[src/rtl/instr_encoder_pkg.sv]
// -----------------------------------------------------------------------------
// instr_encoder_pkg
// Shared definitions for the instruction encoder: field widths, opcode
// constants, the CALL function code, instruction-word field positions and
// the control FSM state encoding. The RTL and the testbench both use this
// package, so the encodings are defined in one place only.
// -----------------------------------------------------------------------------
package instr_encoder_pkg;

    localparam int OP_W   = 4;
    localparam int FUNC_W = 3;
    localparam int REG_W  = 3;
    localparam int IMM_W  = 16;
    localparam int WORD_W = 16;
    localparam int ADDR_W = 8;
    localparam int CNT_W  = 9;

    // Opcodes. Every value not listed here is a jump-class opcode.
    localparam logic [OP_W-1:0] OP_R    = 4'd0;
    localparam logic [OP_W-1:0] OP_ANDI = 4'd1;
    localparam logic [OP_W-1:0] OP_ADDI = 4'd2;
    localparam logic [OP_W-1:0] OP_LW   = 4'd3;
    localparam logic [OP_W-1:0] OP_SW   = 4'd4;
    localparam logic [OP_W-1:0] OP_BEQ  = 4'd5;
    localparam logic [OP_W-1:0] OP_BNE  = 4'd6;
    localparam logic [OP_W-1:0] OP_FOR  = 4'd7;
    localparam logic [OP_W-1:0] OP_JMP  = 4'd8;

    // A jump-class opcode with this function code is a CALL.
    localparam logic [FUNC_W-1:0] FUNC_CALL = 3'b001;

    // Instruction-word field positions (LSB of each field).
    localparam int OP_LSB   = 12;  // op in [15:12]
    localparam int F1_LSB   = 9;   // rd (R-type) / rt (I-type)
    localparam int F2_LSB   = 6;   // rs
    localparam int F3_LSB   = 3;   // rt (R-type)
    localparam int IMM6_W   = 6;   // I-type immediate in [5:0]
    localparam int JIMM_LSB = 3;   // jump immediate in [11:3]
    localparam int JIMM_W   = 9;

    localparam logic [CNT_W-1:0] CNT_FULL = 9'd256;

    typedef enum logic [1:0] {
        ST_IDLE  = 2'd0,
        ST_ENC   = 2'd1,
        ST_WRITE = 2'd2
    } state_e;

endpackage

[src/rtl/instr_encoder_if.sv]
// -----------------------------------------------------------------------------
// instr_encoder_if
// Request bus into the instruction encoder: valid/ready handshake plus the
// decoded instruction fields.
//   in_valid / in_ready : request handshake, accepted when both are high
//   in_op, in_func      : opcode and function code
//   in_rd, in_rs, in_rt : register numbers
//   in_imm              : immediate / offset (signed or unsigned)
// master drives a request, slave (the encoder) accepts it.
// -----------------------------------------------------------------------------
interface instr_encoder_if;

    logic        in_valid;
    logic        in_ready;
    logic [3:0]  in_op;
    logic [2:0]  in_func;
    logic [2:0]  in_rd;
    logic [2:0]  in_rs;
    logic [2:0]  in_rt;
    logic [15:0] in_imm;

    modport master (
        output in_valid, in_op, in_func, in_rd, in_rs, in_rt, in_imm,
        input  in_ready
    );

    modport slave (
        input  in_valid, in_op, in_func, in_rd, in_rs, in_rt, in_imm,
        output in_ready
    );

endinterface

[src/rtl/instr_pack.sv]
// -----------------------------------------------------------------------------
// instr_pack
// Combinational instruction-word formatter.
//   op, func, rd, rs, rt, imm : captured request fields
//   word                      : 16-bit encoded instruction
//   range_ok                  : immediate fits its field and func is legal
// Immediates are truncated to their field width in word; range_ok reports
// whether that truncation lost information.
// -----------------------------------------------------------------------------
module instr_pack
    import instr_encoder_pkg::*;
(
    input  logic [OP_W-1:0]   op,
    input  logic [FUNC_W-1:0] func,
    input  logic [REG_W-1:0]  rd,
    input  logic [REG_W-1:0]  rs,
    input  logic [REG_W-1:0]  rt,
    input  logic [IMM_W-1:0]  imm,
    output logic [WORD_W-1:0] word,
    output logic              range_ok
);

    logic simm6_ok;   // -32..31
    logic uimm6_ok;   // 0..63
    logic simm9_ok;   // -256..255
    logic func_zero;

    // A signed value fits in N bits when every bit from N-1 upward equals
    // the sign bit.
    assign simm6_ok  = (imm[IMM_W-1:IMM6_W-1] == {(IMM_W-IMM6_W+1){imm[IMM_W-1]}});
    assign uimm6_ok  = (imm[IMM_W-1:IMM6_W] == '0);
    assign simm9_ok  = (imm[IMM_W-1:JIMM_W-1] == {(IMM_W-JIMM_W+1){imm[IMM_W-1]}});
    assign func_zero = (func == '0);

    // NOTE: every output gets a default before the case so no path through
    // the block leaves a value unassigned, which would infer a latch.
    always_comb begin
        word     = '0;
        range_ok = 1'b1;
        word[WORD_W-1:OP_LSB] = op;
        case (op)
            OP_R: begin
                word[F1_LSB +: REG_W]  = rd;
                word[F2_LSB +: REG_W]  = rs;
                word[F3_LSB +: REG_W]  = rt;
                word[0 +: FUNC_W]      = func;
            end
            OP_ANDI: begin
                word[F1_LSB +: REG_W]  = rt;
                word[F2_LSB +: REG_W]  = rs;
                word[0 +: IMM6_W]      = imm[IMM6_W-1:0];
                range_ok               = uimm6_ok && func_zero;
            end
            OP_ADDI, OP_LW, OP_SW, OP_BEQ, OP_BNE: begin
                word[F1_LSB +: REG_W]  = rt;
                word[F2_LSB +: REG_W]  = rs;
                word[0 +: IMM6_W]      = imm[IMM6_W-1:0];
                range_ok               = simm6_ok && func_zero;
            end
            OP_FOR: begin
                // FOR has no rt; its slot stays zero.
                word[F2_LSB +: REG_W]  = rs;
                word[0 +: IMM6_W]      = imm[IMM6_W-1:0];
                range_ok               = simm6_ok && func_zero;
            end
            default: begin
                // Jump class, CALL included (func = FUNC_CALL).
                word[JIMM_LSB +: JIMM_W] = imm[JIMM_W-1:0];
                word[0 +: FUNC_W]        = func;
                range_ok                 = simm9_ok;
            end
        endcase
    end

endmodule

[src/rtl/instr_encoder.sv]
// -----------------------------------------------------------------------------
// instr_encoder
// Accepts instruction requests, encodes each into a 16-bit word and writes
// it to consecutive instruction-memory addresses starting at base_addr.
//   clk, reset    : rising-edge clock, synchronous active-high reset
//   req           : request bus (instr_encoder_if.slave)
//   base_addr     : load start address, taken on restart
//   restart       : rewind write pointer to base_addr, clear count/full
//   wr_en/addr/data : one-cycle instruction-memory write
//   full          : 256 words written since restart; requests blocked
//   count         : words written since restart
//   err           : one-cycle pulse for a rejected request
// Optional feature macro: INSTR_ENCODER_RANGE_CHECK_EN -- when defined,
// requests with out-of-range immediates or a nonzero func on an I-class op
// are rejected with an err pulse instead of being written truncated.
// Control: IDLE (accept) -> ENC (form word) -> WRITE (wr_en) -> IDLE.
// -----------------------------------------------------------------------------
module instr_encoder
    import instr_encoder_pkg::*;
(
    input  logic              clk,
    input  logic              reset,
    instr_encoder_if.slave    req,
    input  logic [ADDR_W-1:0] base_addr,
    input  logic              restart,
    output logic              wr_en,
    output logic [ADDR_W-1:0] wr_addr,
    output logic [WORD_W-1:0] wr_data,
    output logic              full,
    output logic [CNT_W-1:0]  count,
    output logic              err
);

    state_e              state_q,   state_d;
    logic [OP_W-1:0]     op_q,      op_d;
    logic [FUNC_W-1:0]   func_q,    func_d;
    logic [REG_W-1:0]    rd_q,      rd_d;
    logic [REG_W-1:0]    rs_q,      rs_d;
    logic [REG_W-1:0]    rt_q,      rt_d;
    logic [IMM_W-1:0]    imm_q,     imm_d;
    logic [ADDR_W-1:0]   ptr_q,     ptr_d;
    logic [CNT_W-1:0]    count_q,   count_d;
    logic                full_q,    full_d;
    logic                pend_q,    pend_d;
    logic                wr_en_q,   wr_en_d;
    logic [ADDR_W-1:0]   wr_addr_q, wr_addr_d;
    logic [WORD_W-1:0]   wr_data_q, wr_data_d;
    logic                err_q,     err_d;

    logic [WORD_W-1:0]   word;
    logic                range_ok;
    logic                reject;
    logic                do_restart;
    logic                ready;

    instr_pack u_pack (
        .op       (op_q),
        .func     (func_q),
        .rd       (rd_q),
        .rs       (rs_q),
        .rt       (rt_q),
        .imm      (imm_q),
        .word     (word),
        .range_ok (range_ok)
    );

`ifdef INSTR_ENCODER_RANGE_CHECK_EN
    assign reject = !range_ok;
`else
    logic unused_range_ok;
    assign unused_range_ok = range_ok;
    assign reject          = 1'b0;
`endif

    // A restart seen during ENC/WRITE is remembered in pend_q and applied
    // in IDLE; either form blocks acceptance that cycle.
    assign do_restart   = restart || pend_q;
    assign ready        = (state_q == ST_IDLE) && !full_q && !do_restart;
    assign req.in_ready = ready;

    always_comb begin
        state_d   = state_q;
        op_d      = op_q;
        func_d    = func_q;
        rd_d      = rd_q;
        rs_d      = rs_q;
        rt_d      = rt_q;
        imm_d     = imm_q;
        ptr_d     = ptr_q;
        count_d   = count_q;
        full_d    = full_q;
        pend_d    = pend_q;
        wr_en_d   = 1'b0;
        wr_addr_d = wr_addr_q;
        wr_data_d = wr_data_q;
        err_d     = 1'b0;

        case (state_q)
            ST_IDLE: begin
                if (do_restart) begin
                    ptr_d   = base_addr;
                    count_d = '0;
                    full_d  = 1'b0;
                    pend_d  = 1'b0;
                end else if (req.in_valid && ready) begin
                    op_d    = req.in_op;
                    func_d  = req.in_func;
                    rd_d    = req.in_rd;
                    rs_d    = req.in_rs;
                    rt_d    = req.in_rt;
                    imm_d   = req.in_imm;
                    state_d = ST_ENC;
                end
            end
            ST_ENC: begin
                pend_d = pend_q || restart;
                if (reject) begin
                    err_d   = 1'b1;
                    state_d = ST_IDLE;
                end else begin
                    wr_en_d   = 1'b1;
                    wr_addr_d = ptr_q;
                    wr_data_d = word;
                    state_d   = ST_WRITE;
                end
            end
            ST_WRITE: begin
                pend_d  = pend_q || restart;
                // Pointer wraps silently; only the count decides full.
                ptr_d   = ptr_q + 1'b1;
                count_d = count_q + 1'b1;
                full_d  = ((count_q + 1'b1) == CNT_FULL);
                state_d = ST_IDLE;
            end
            default: state_d = ST_IDLE;
        endcase
    end

    // NOTE: sequential state uses non-blocking assignments so every flop
    // samples its _d value from before the edge, independent of order.
    always_ff @(posedge clk) begin
        if (reset) begin
            state_q   <= ST_IDLE;
            op_q      <= '0;
            func_q    <= '0;
            rd_q      <= '0;
            rs_q      <= '0;
            rt_q      <= '0;
            imm_q     <= '0;
            ptr_q     <= '0;
            count_q   <= '0;
            full_q    <= 1'b0;
            pend_q    <= 1'b0;
            wr_en_q   <= 1'b0;
            wr_addr_q <= '0;
            wr_data_q <= '0;
            err_q     <= 1'b0;
        end else begin
            state_q   <= state_d;
            op_q      <= op_d;
            func_q    <= func_d;
            rd_q      <= rd_d;
            rs_q      <= rs_d;
            rt_q      <= rt_d;
            imm_q     <= imm_d;
            ptr_q     <= ptr_d;
            count_q   <= count_d;
            full_q    <= full_d;
            pend_q    <= pend_d;
            wr_en_q   <= wr_en_d;
            wr_addr_q <= wr_addr_d;
            wr_data_q <= wr_data_d;
            err_q     <= err_d;
        end
    end

    assign wr_en   = wr_en_q;
    assign wr_addr = wr_addr_q;
    assign wr_data = wr_data_q;
    assign full    = full_q;
    assign count   = count_q;
    assign err     = err_q;

endmodule

[src/flat_wrapper.sv]
// flat-port wrapper written by rule: the top's interface ports become plain ports
module instr_encoder_flat import instr_encoder_pkg::*;
  (clk, reset, base_addr, restart, wr_en, wr_addr, wr_data, full, count, err, req_in_valid, req_in_op, req_in_func, req_in_rd, req_in_rs, req_in_rt, req_in_imm, req_in_ready);
  instr_encoder_if req_i ();
  input  logic clk;
  input  logic reset;
  input  logic [ADDR_W-1:0] base_addr;
  input  logic restart;
  output logic wr_en;
  output logic [ADDR_W-1:0] wr_addr;
  output logic [WORD_W-1:0] wr_data;
  output logic full;
  output logic [CNT_W-1:0] count;
  output logic err;
  input wire logic [$bits(req_i.in_valid)-1:0] req_in_valid;
  input wire logic [$bits(req_i.in_op)-1:0] req_in_op;
  input wire logic [$bits(req_i.in_func)-1:0] req_in_func;
  input wire logic [$bits(req_i.in_rd)-1:0] req_in_rd;
  input wire logic [$bits(req_i.in_rs)-1:0] req_in_rs;
  input wire logic [$bits(req_i.in_rt)-1:0] req_in_rt;
  input wire logic [$bits(req_i.in_imm)-1:0] req_in_imm;
  output wire logic [$bits(req_i.in_ready)-1:0] req_in_ready;
  assign req_i.in_valid = req_in_valid;
  assign req_i.in_op = req_in_op;
  assign req_i.in_func = req_in_func;
  assign req_i.in_rd = req_in_rd;
  assign req_i.in_rs = req_in_rs;
  assign req_i.in_rt = req_in_rt;
  assign req_i.in_imm = req_in_imm;
  assign req_in_ready = req_i.in_ready;
  instr_encoder u_core (.clk(clk), .reset(reset), .req(req_i), .base_addr(base_addr), .restart(restart), .wr_en(wr_en), .wr_addr(wr_addr), .wr_data(wr_data), .full(full), .count(count), .err(err));
endmodule
[config.mk]
export PLATFORM = ihp-sg13g2
export DESIGN_NAME = instr_encoder_flat
export DESIGN_NICKNAME = d
export VERILOG_FILES = /design/src/rtl/instr_encoder_pkg.sv /design/src/rtl/instr_encoder_if.sv /design/src/rtl/instr_pack.sv /design/src/rtl/instr_encoder.sv /design/src/flat_wrapper.sv
export SDC_FILE = /design/constraint.sdc
export NUM_CORES = 1
export LEC_CHECK = 0
export ABC_AREA = 1
export BUFFER_PORTS_ARGS = -buffer_cell sg13g2_buf_2
export CAP_MARGIN = 10
export CORE_UTILIZATION = 55
export CTS_CLUSTER_SIZE = 4
export DETAILED_ROUTE_END_ITERATION = 10
export PLACE_DENSITY_LB_ADDON = 0.08
export SLEW_MARGIN = 20
export SYNTH_ARGS = -nofsm -noshare
export SYNTH_HDL_FRONTEND = slang
export SYNTH_HIERARCHICAL = 1
export SYNTH_SLANG_ARGS = --single-unit
[constraint.sdc]
create_clock -name clk -period 2.32 [get_ports clk]
set_clock_uncertainty 0.05 [all_clocks]
set_input_delay 0.348 -clock clk [delete_from_list [all_inputs] [get_ports clk]]
set_output_delay 0.348 -clock clk [all_outputs]
set_load 0.02 [all_outputs]
==> results of run 1 <==
## per-stage QoR
stage	util (%)	instance area [µm²]	std cells
CTS	72.22	7784	572
global route	72.22	7784	572
global placement	68.13	7343	546
floorplan	-	6722	473
detailed placement	68.13	7343	546
finish	72.22	7784	572
## registers in the layout, indices dropped and copies added (netlist names)
name and count:
u_core/ptr_q 8, u_core/imm_q 9, u_core/state_q 2, u_core/wr_data 16, u_core/count 9, u_core/wr_en 1
u_core/func_q 3, u_core/rs_q 3, u_core/rd_q 3, u_core/full 1, u_core/rt_q 3, u_core/wr_addr 8
u_core/pend_q 1, u_core/op_q 4
## worst min-delay path by stage
stage,startpoint,to,slack (ns),cells past startpoint
floorplan,u_core/rs_q[0],u_core/rs_q[0],0.22,2
global placement,u_core/rs_q[1],u_core/rs_q[1],0.23,2
detailed placement,u_core/rs_q[0],u_core/rs_q[0],0.23,2
CTS,reset,u_core/state_q[0],0.09,2
global route,reset,u_core/state_q[0],0.08,2
finish,reset,u_core/state_q[0],0.11,2
## per-layer routing
metal | GRT usage [%] | vias to the layer above | share of wire, %
Metal3 | 13.70 | 82 | 46
Metal2 | 20.71 | 1300 | 50
Metal4 | 0 | 0 | 3.5
Metal5 | 0 | - | 0
Metal1 | - | 1618 | -
## final cells by class
class	instances	area, µm²	share of cell area (%)
clock buffers	17	391.9	5.035
clock inverters	9	48.99	0.6294
inverters	66	362.9	4.662
multi-input cells	238	2126	27.32
flip-flops and latches	71	3478	44.69
tie cells	72	522.5	6.713
repair buffers	99	852.8	10.96
## power groups by stage
stage | sequential (mW) | clock [mW] | combinational, mW
final | 1.76 | 0.857 | 0.218
after global routing | 1.77 | 0.929 | 0.248
after CTS | 1.76 | 0.874 | 0.217
after detailed placement | 1.78 | 0 | 0.216
after global placement | 1.78 | 0 | 0.210
after floorplan | 1.78 | 0 | 0.136
## critical path, stage by stage, from the launching register on
cell and delay, ns:
dfrbpq_1 0.18, buf_1 0.15, nor2_2 0.11, nand2_2 0.08, nor2_2 0.07, nand2_1 0.09, buf_1 0.15, buf_1 0.15
buf_1 0.15, o21ai_1 0.11, a21oi_1 0.05
==> impl_metrics.py, run 1 <==
metrics = {
    "finish": {
        "drive_gt1_share_pct": 18.18,
        "layout_common_cells": "buf_2 (74), inv_1 (73), dfrbpq_1 (71), tiehi (71), a21oi_1 (59)",
        "final_common_cell": "buf_2",
        "diodes": 0,
        "nNetsFinal": 609,
        "syn2layout_area_growth_pct": 25.26,
        "num-fill-cells": 521,
    },
    "flow_run": {
        "maxCapViolCount": 0,
    },
    "global_route": {
        "antenna_found_initial": 0,
        "grt_pass1_vias": 3135,
        "grt_pass1_wl_um": 18780,
        "overflow": 0,
        "grt_max_degree": 17,
        "grt_usage_pct": 8.408,
    },
    "setup_path": {
        "r2r-end": "u_core/op_q[1]",
        "crit_type": "reg2reg",
        "start_kind": "register",
        "reg2reg_from": "u_core/state_q[1]",
        "reg2reg_depth": 10,
        "cp.arrival_ns": 1.63,
        "crit_end": "u_core/op_q[1]",
        "crit_start": "u_core/state_q[1]",
        "cp-end-kind": "register",
        "r2r_setup_slack_ns": 0.85,
        "worstPathMaxFanout": 8,
        "critPathRequiredTime_ns": 2.48,
    },
    "sta": {
        "setup_viol": 0,
        "worst_hold_slack_ns": 0.1092,
        "finalHoldViolations": 0,
        "tightest_slew_ns": 0.3156,
        "drv_fanout": 1,
        "drv_slew": 0,
        "maxSlewHeadroom_pct": 87.41,
        "rsz0062_at_grt": "no",
        "fin_ws_ns": 0.8523,
        "fin_crit_sh_pct": 63.26,
        "fmax_ghz": 0.6814,
        "finalSetupTns_ns": 0,
        "final.min_clock_period_ns": 1.468,
    },
    "pwr": {
        "vdd_drop_max_uv": 11460,
        "total_power_mw": 2.839,
        "p_switching_mw": 0.4915,
        "power_density_nw_per_um2": 364.7,
        "power_frac_seq_pct": 62.1,
        "internal-power_mw": 2.347,
        "p_sw_share_pct": 17.32,
        "combPwrFrac_pct": 7.7,
        "p_leak_nw": 226.0,
        "pwr-share-clk_pct": 30.2,
    },
    "placement": {
        "place_ws_ns": 0.7129,
        "io_buffers": 72,
        "routabilityCongestion": 0.4887,
        "hpwl_um": 9106,
    },
    "run_status": {
        "violations": "fanout limit",
        "status": "finished, violations left",
    },
    "clock_tree": {
        "clk_path_buf_depth": 2,
        "postCtsSetupBuffers": 0,
        "cts_htree_levels": 4,
        "cts-root-buf": "buf_4",
        "clk_pin_slew_worst_paths_ns": 0.03,
        "holdBufCountCts": 0,
        "cts_sinks": 71,
        "cts_tree": "done",
        "cts_resized": 0,
        "cts_buffers": 17,
        "insertion_delay_ns": 0.33,
    },
    "route": {
        "route.metal3.wl_um": 5325,
        "drt-total-wl_um": 11450,
        "drt_iter0_markers": 221,
        "drc": 0,
        "dr_wl_metal4_um": 402,
        "vias": 3000,
        "wire_per_inst_um": 20.02,
        "dr.pass1.iters": 4,
        "ant_nets": 0,
        "metal2Wirelength_um": 5726,
        "via_per_inst": 5.245,
    },
    "floorplan": {
        "dieHeight_um": 141.3,
        "nWellTaps": 0,
        "start_util_pct": 57.66,
        "rows": 27,
        "core-area_um2": 10780,
        "dieArea_um2": 19960,
        "die_x_um": 141.3,
        "ios": 81,
    },
    "synthesis": {
        "syn-cell-area_um2": 6214,
        "synth_warnings": 5,
        "syn_avg_cell_area_um2": 15.42,
        "syn-instance-count": 403,
    },
    "hold_path": {
        "worstHoldPathType": "in2reg",
    },
}
(Power assumes the default switching activity.)
==> run 2, diff against run 1 <==
--- a/config.mk
+++ b/config.mk
@@ -5,7 +5,7 @@
 export SDC_FILE = /design/constraint.sdc
 export NUM_CORES = 1
 export LEC_CHECK = 0
-export ABC_AREA = 1
+export ABC_AREA = 0
 export BUFFER_PORTS_ARGS = -buffer_cell sg13g2_buf_2
 export CAP_MARGIN = 10
 export CORE_UTILIZATION = 55
==> constraint.sdc (replaced) <==
create_clock -name clk -period 1.5 [get_ports clk]
set_clock_uncertainty 0.05 [all_clocks]
set_input_delay 0.225 -clock clk [delete_from_list [all_inputs] [get_ports clk]]
set_output_delay 0.225 -clock clk [all_outputs]
set_load 0.02 [all_outputs]
==> run 2 against run 1 <==
Against the previous run:
- the run still ends with fanout limit unresolved
- global-route usage is 0.68 points lower
- area after synthesis is 6.8% higher
- via count is 1.3% lower
- critical path type unchanged
- critical endpoint is now u_core/op_q[2]
- wire length rose by 0.83%
- combinational power is 40% higher
- first-iteration DRC count fell by 33%
- worst hold slack got worse by 0.088 ns
- design area grew 8.0%
- highest routed layer is now Metal5
- worst setup slack worse by 0.60 ns
==> impl_metrics.py, run 2 <==
metrics = {
    "run_status": {
        "status": "finished, violations left",
        "violations": "fanout limit",
    },
    "pwr": {
        "total_power_mw": 4.301,
        "p_leak_nw": 248.3,
        "vdd_drop_max_uv": 7506,
        "power_density_nw_per_um2": 511.6,
    },
    "finish": {
        "layout_common_cells": "nand2_1 (89), buf_2 (74), dfrbpq_1 (71), tiehi (71), a21oi_1 (33)",
        "syn2layout_area_growth_pct": 26.72,
        "largest_reg_flops": 16,
        "final_common_cell": "nand2_1",
        "num-fill-cells": 538,
        "multi_input_area_um2": 2711,
        "stdcell_area_um2": 8408,
        "drive_gt1_share_pct": 25.79,
        "diodes": 0,
        "final_core_util_pct": 72.59,
        "fin_cells": 570,
        "nNetsFinal": 607,
        "regArea_um2": 3478,
    },
    "global_route": {
        "grt_max_degree": 17,
        "grt_usage_pct": 7.732,
        "grt_pass1_vias": 3177,
        "overflow": 0,
        "antenna_found_initial": 0,
        "grt_pass1_wl_um": 18590,
    },
    "placement": {
        "postPlaceCellArea_um2": 7624,
        "dp_cells": 523,
        "io_buffers": 72,
        "routabilityCongestion": 0.5065,
        "hpwl_um": 8888,
    },
    "sta": {
        "finalSetupTns_ns": 0,
        "drv_fanout": 1,
        "tightest_slew_ns": 0.3501,
        "rsz0062_at_grt": "no",
        "final.min_clock_period_ns": 1.247,
        "setup_viol": 0,
        "maxSlewHeadroom_pct": 86.04,
        "fin_crit_sh_pct": 83.10,
        "finalHoldViolations": 0,
        "fmax_ghz": 0.8022,
        "drv_slew": 0,
    },
    "floorplan": {
        "dieArea_um2": 20980,
        "ios": 81,
        "die_x_um": 144.8,
        "rows": 28,
        "dieHeight_um": 144.8,
        "core-area_um2": 11580,
        "start_util_pct": 57.28,
        "nWellTaps": 0,
    },
    "synthesis": {
        "syn_avg_cell_area_um2": 17.55,
        "syn-cell-area_um2": 6635,
        "syn-instance-count": 378,
        "synth_warnings": 5,
    },
    "clock_tree": {
        "postCtsSetupBuffers": 0,
        "cts-root-buf": "buf_4",
        "cts_tree": "done",
        "holdBufCountCts": 12,
        "cts_buffers": 17,
        "insertion_delay_ns": 0.33,
        "clk_pin_slew_worst_paths_ns": 0.03,
        "cts_htree_levels": 4,
        "cts_resized": 0,
        "cts_sinks": 71,
        "clk_path_buf_depth": 2,
    },
    "route": {
        "via_per_inst": 5.193,
        "dr.pass1.iters": 6,
        "ant_nets": 0,
        "drt_iter0_markers": 149,
        "drc": 0,
        "drt-total-wl_um": 11550,
        "wire_per_inst_um": 20.26,
        "vias": 2960,
    },
    "setup_path": {
        "cp-end-kind": "register",
        "crit_type": "reg2reg",
        "start_kind": "register",
        "critPathRequiredTime_ns": 1.66,
        "cp.arrival_ns": 1.40,
        "worstPathMaxFanout": 8,
    },
    "flow_run": {
        "maxCapViolCount": 0,
    },
    "hold_path": {
        "worstHoldPathType": "in2reg",
    },
}
-- run 2: final timing paths --
path	startpoint	depth (start not counted)	end	slack, ns
max	u_core/state_q[1]	5	u_core/op_q[2]	0.25
min	req_in_op[0]	3	u_core/op_q[0]	0.02
max reg2reg	u_core/state_q[1]	5	u_core/op_q[2]	0.25
min reg2reg	u_core/wr_data[6]	2	u_core/wr_data[6]	0.25
-- run 2: power by group --
part           switching, mW  internal, mW  total [mW]
Sequential            0.0318          2.64        2.67
Clock                  0.506         0.821        1.33
Combinational          0.168         0.138       0.306
Total                  0.706          3.59        4.30
-- run 2: per-layer routing --
metal / global-route usage (%) / up-vias / wire [µm]
Metal5: 0 / - / 41
Metal4: 0 / 2 / 253
Metal3: 12.97 / 54 / 5412
Metal2: 18.61 / 1278 / 5842
Metal1: - / 1626 / -
-- run 2: metrics by stage --
| step | hold slack [ns] | worst slack [ns] |
|---|---|---|
| 6_report | 0.02158 | 0.2534 |
| 2_1_floorplan | 0.2329 | 0.5168 |
| 4_1_cts | 0.0008988 | 0.2432 |
| 3_5_place_dp | 0.2414 | 0.2467 |
| 3_3_place_gp | 0.2362 | 0.2706 |
| 5_1_grt | 0.003092 | 0.1507 |
-- run 2: critical path, stage by stage (launching register included) --
cell,delay [ns]
dfrbpq_1,0.26
nor2_2,0.15
and3_1,0.26
buf_1,0.23
nand2_1,0.10
a21oi_1,0.07
-- run 2: area by class of cell --
type,count,area share [%]
sequential,71,41.37
clock buffer,17,4.661
inverter,3,0.1942
timing repair buffer,126,14.74
multi-input combinational,272,32.24
clock inverter,9,0.5826
tie,72,6.215
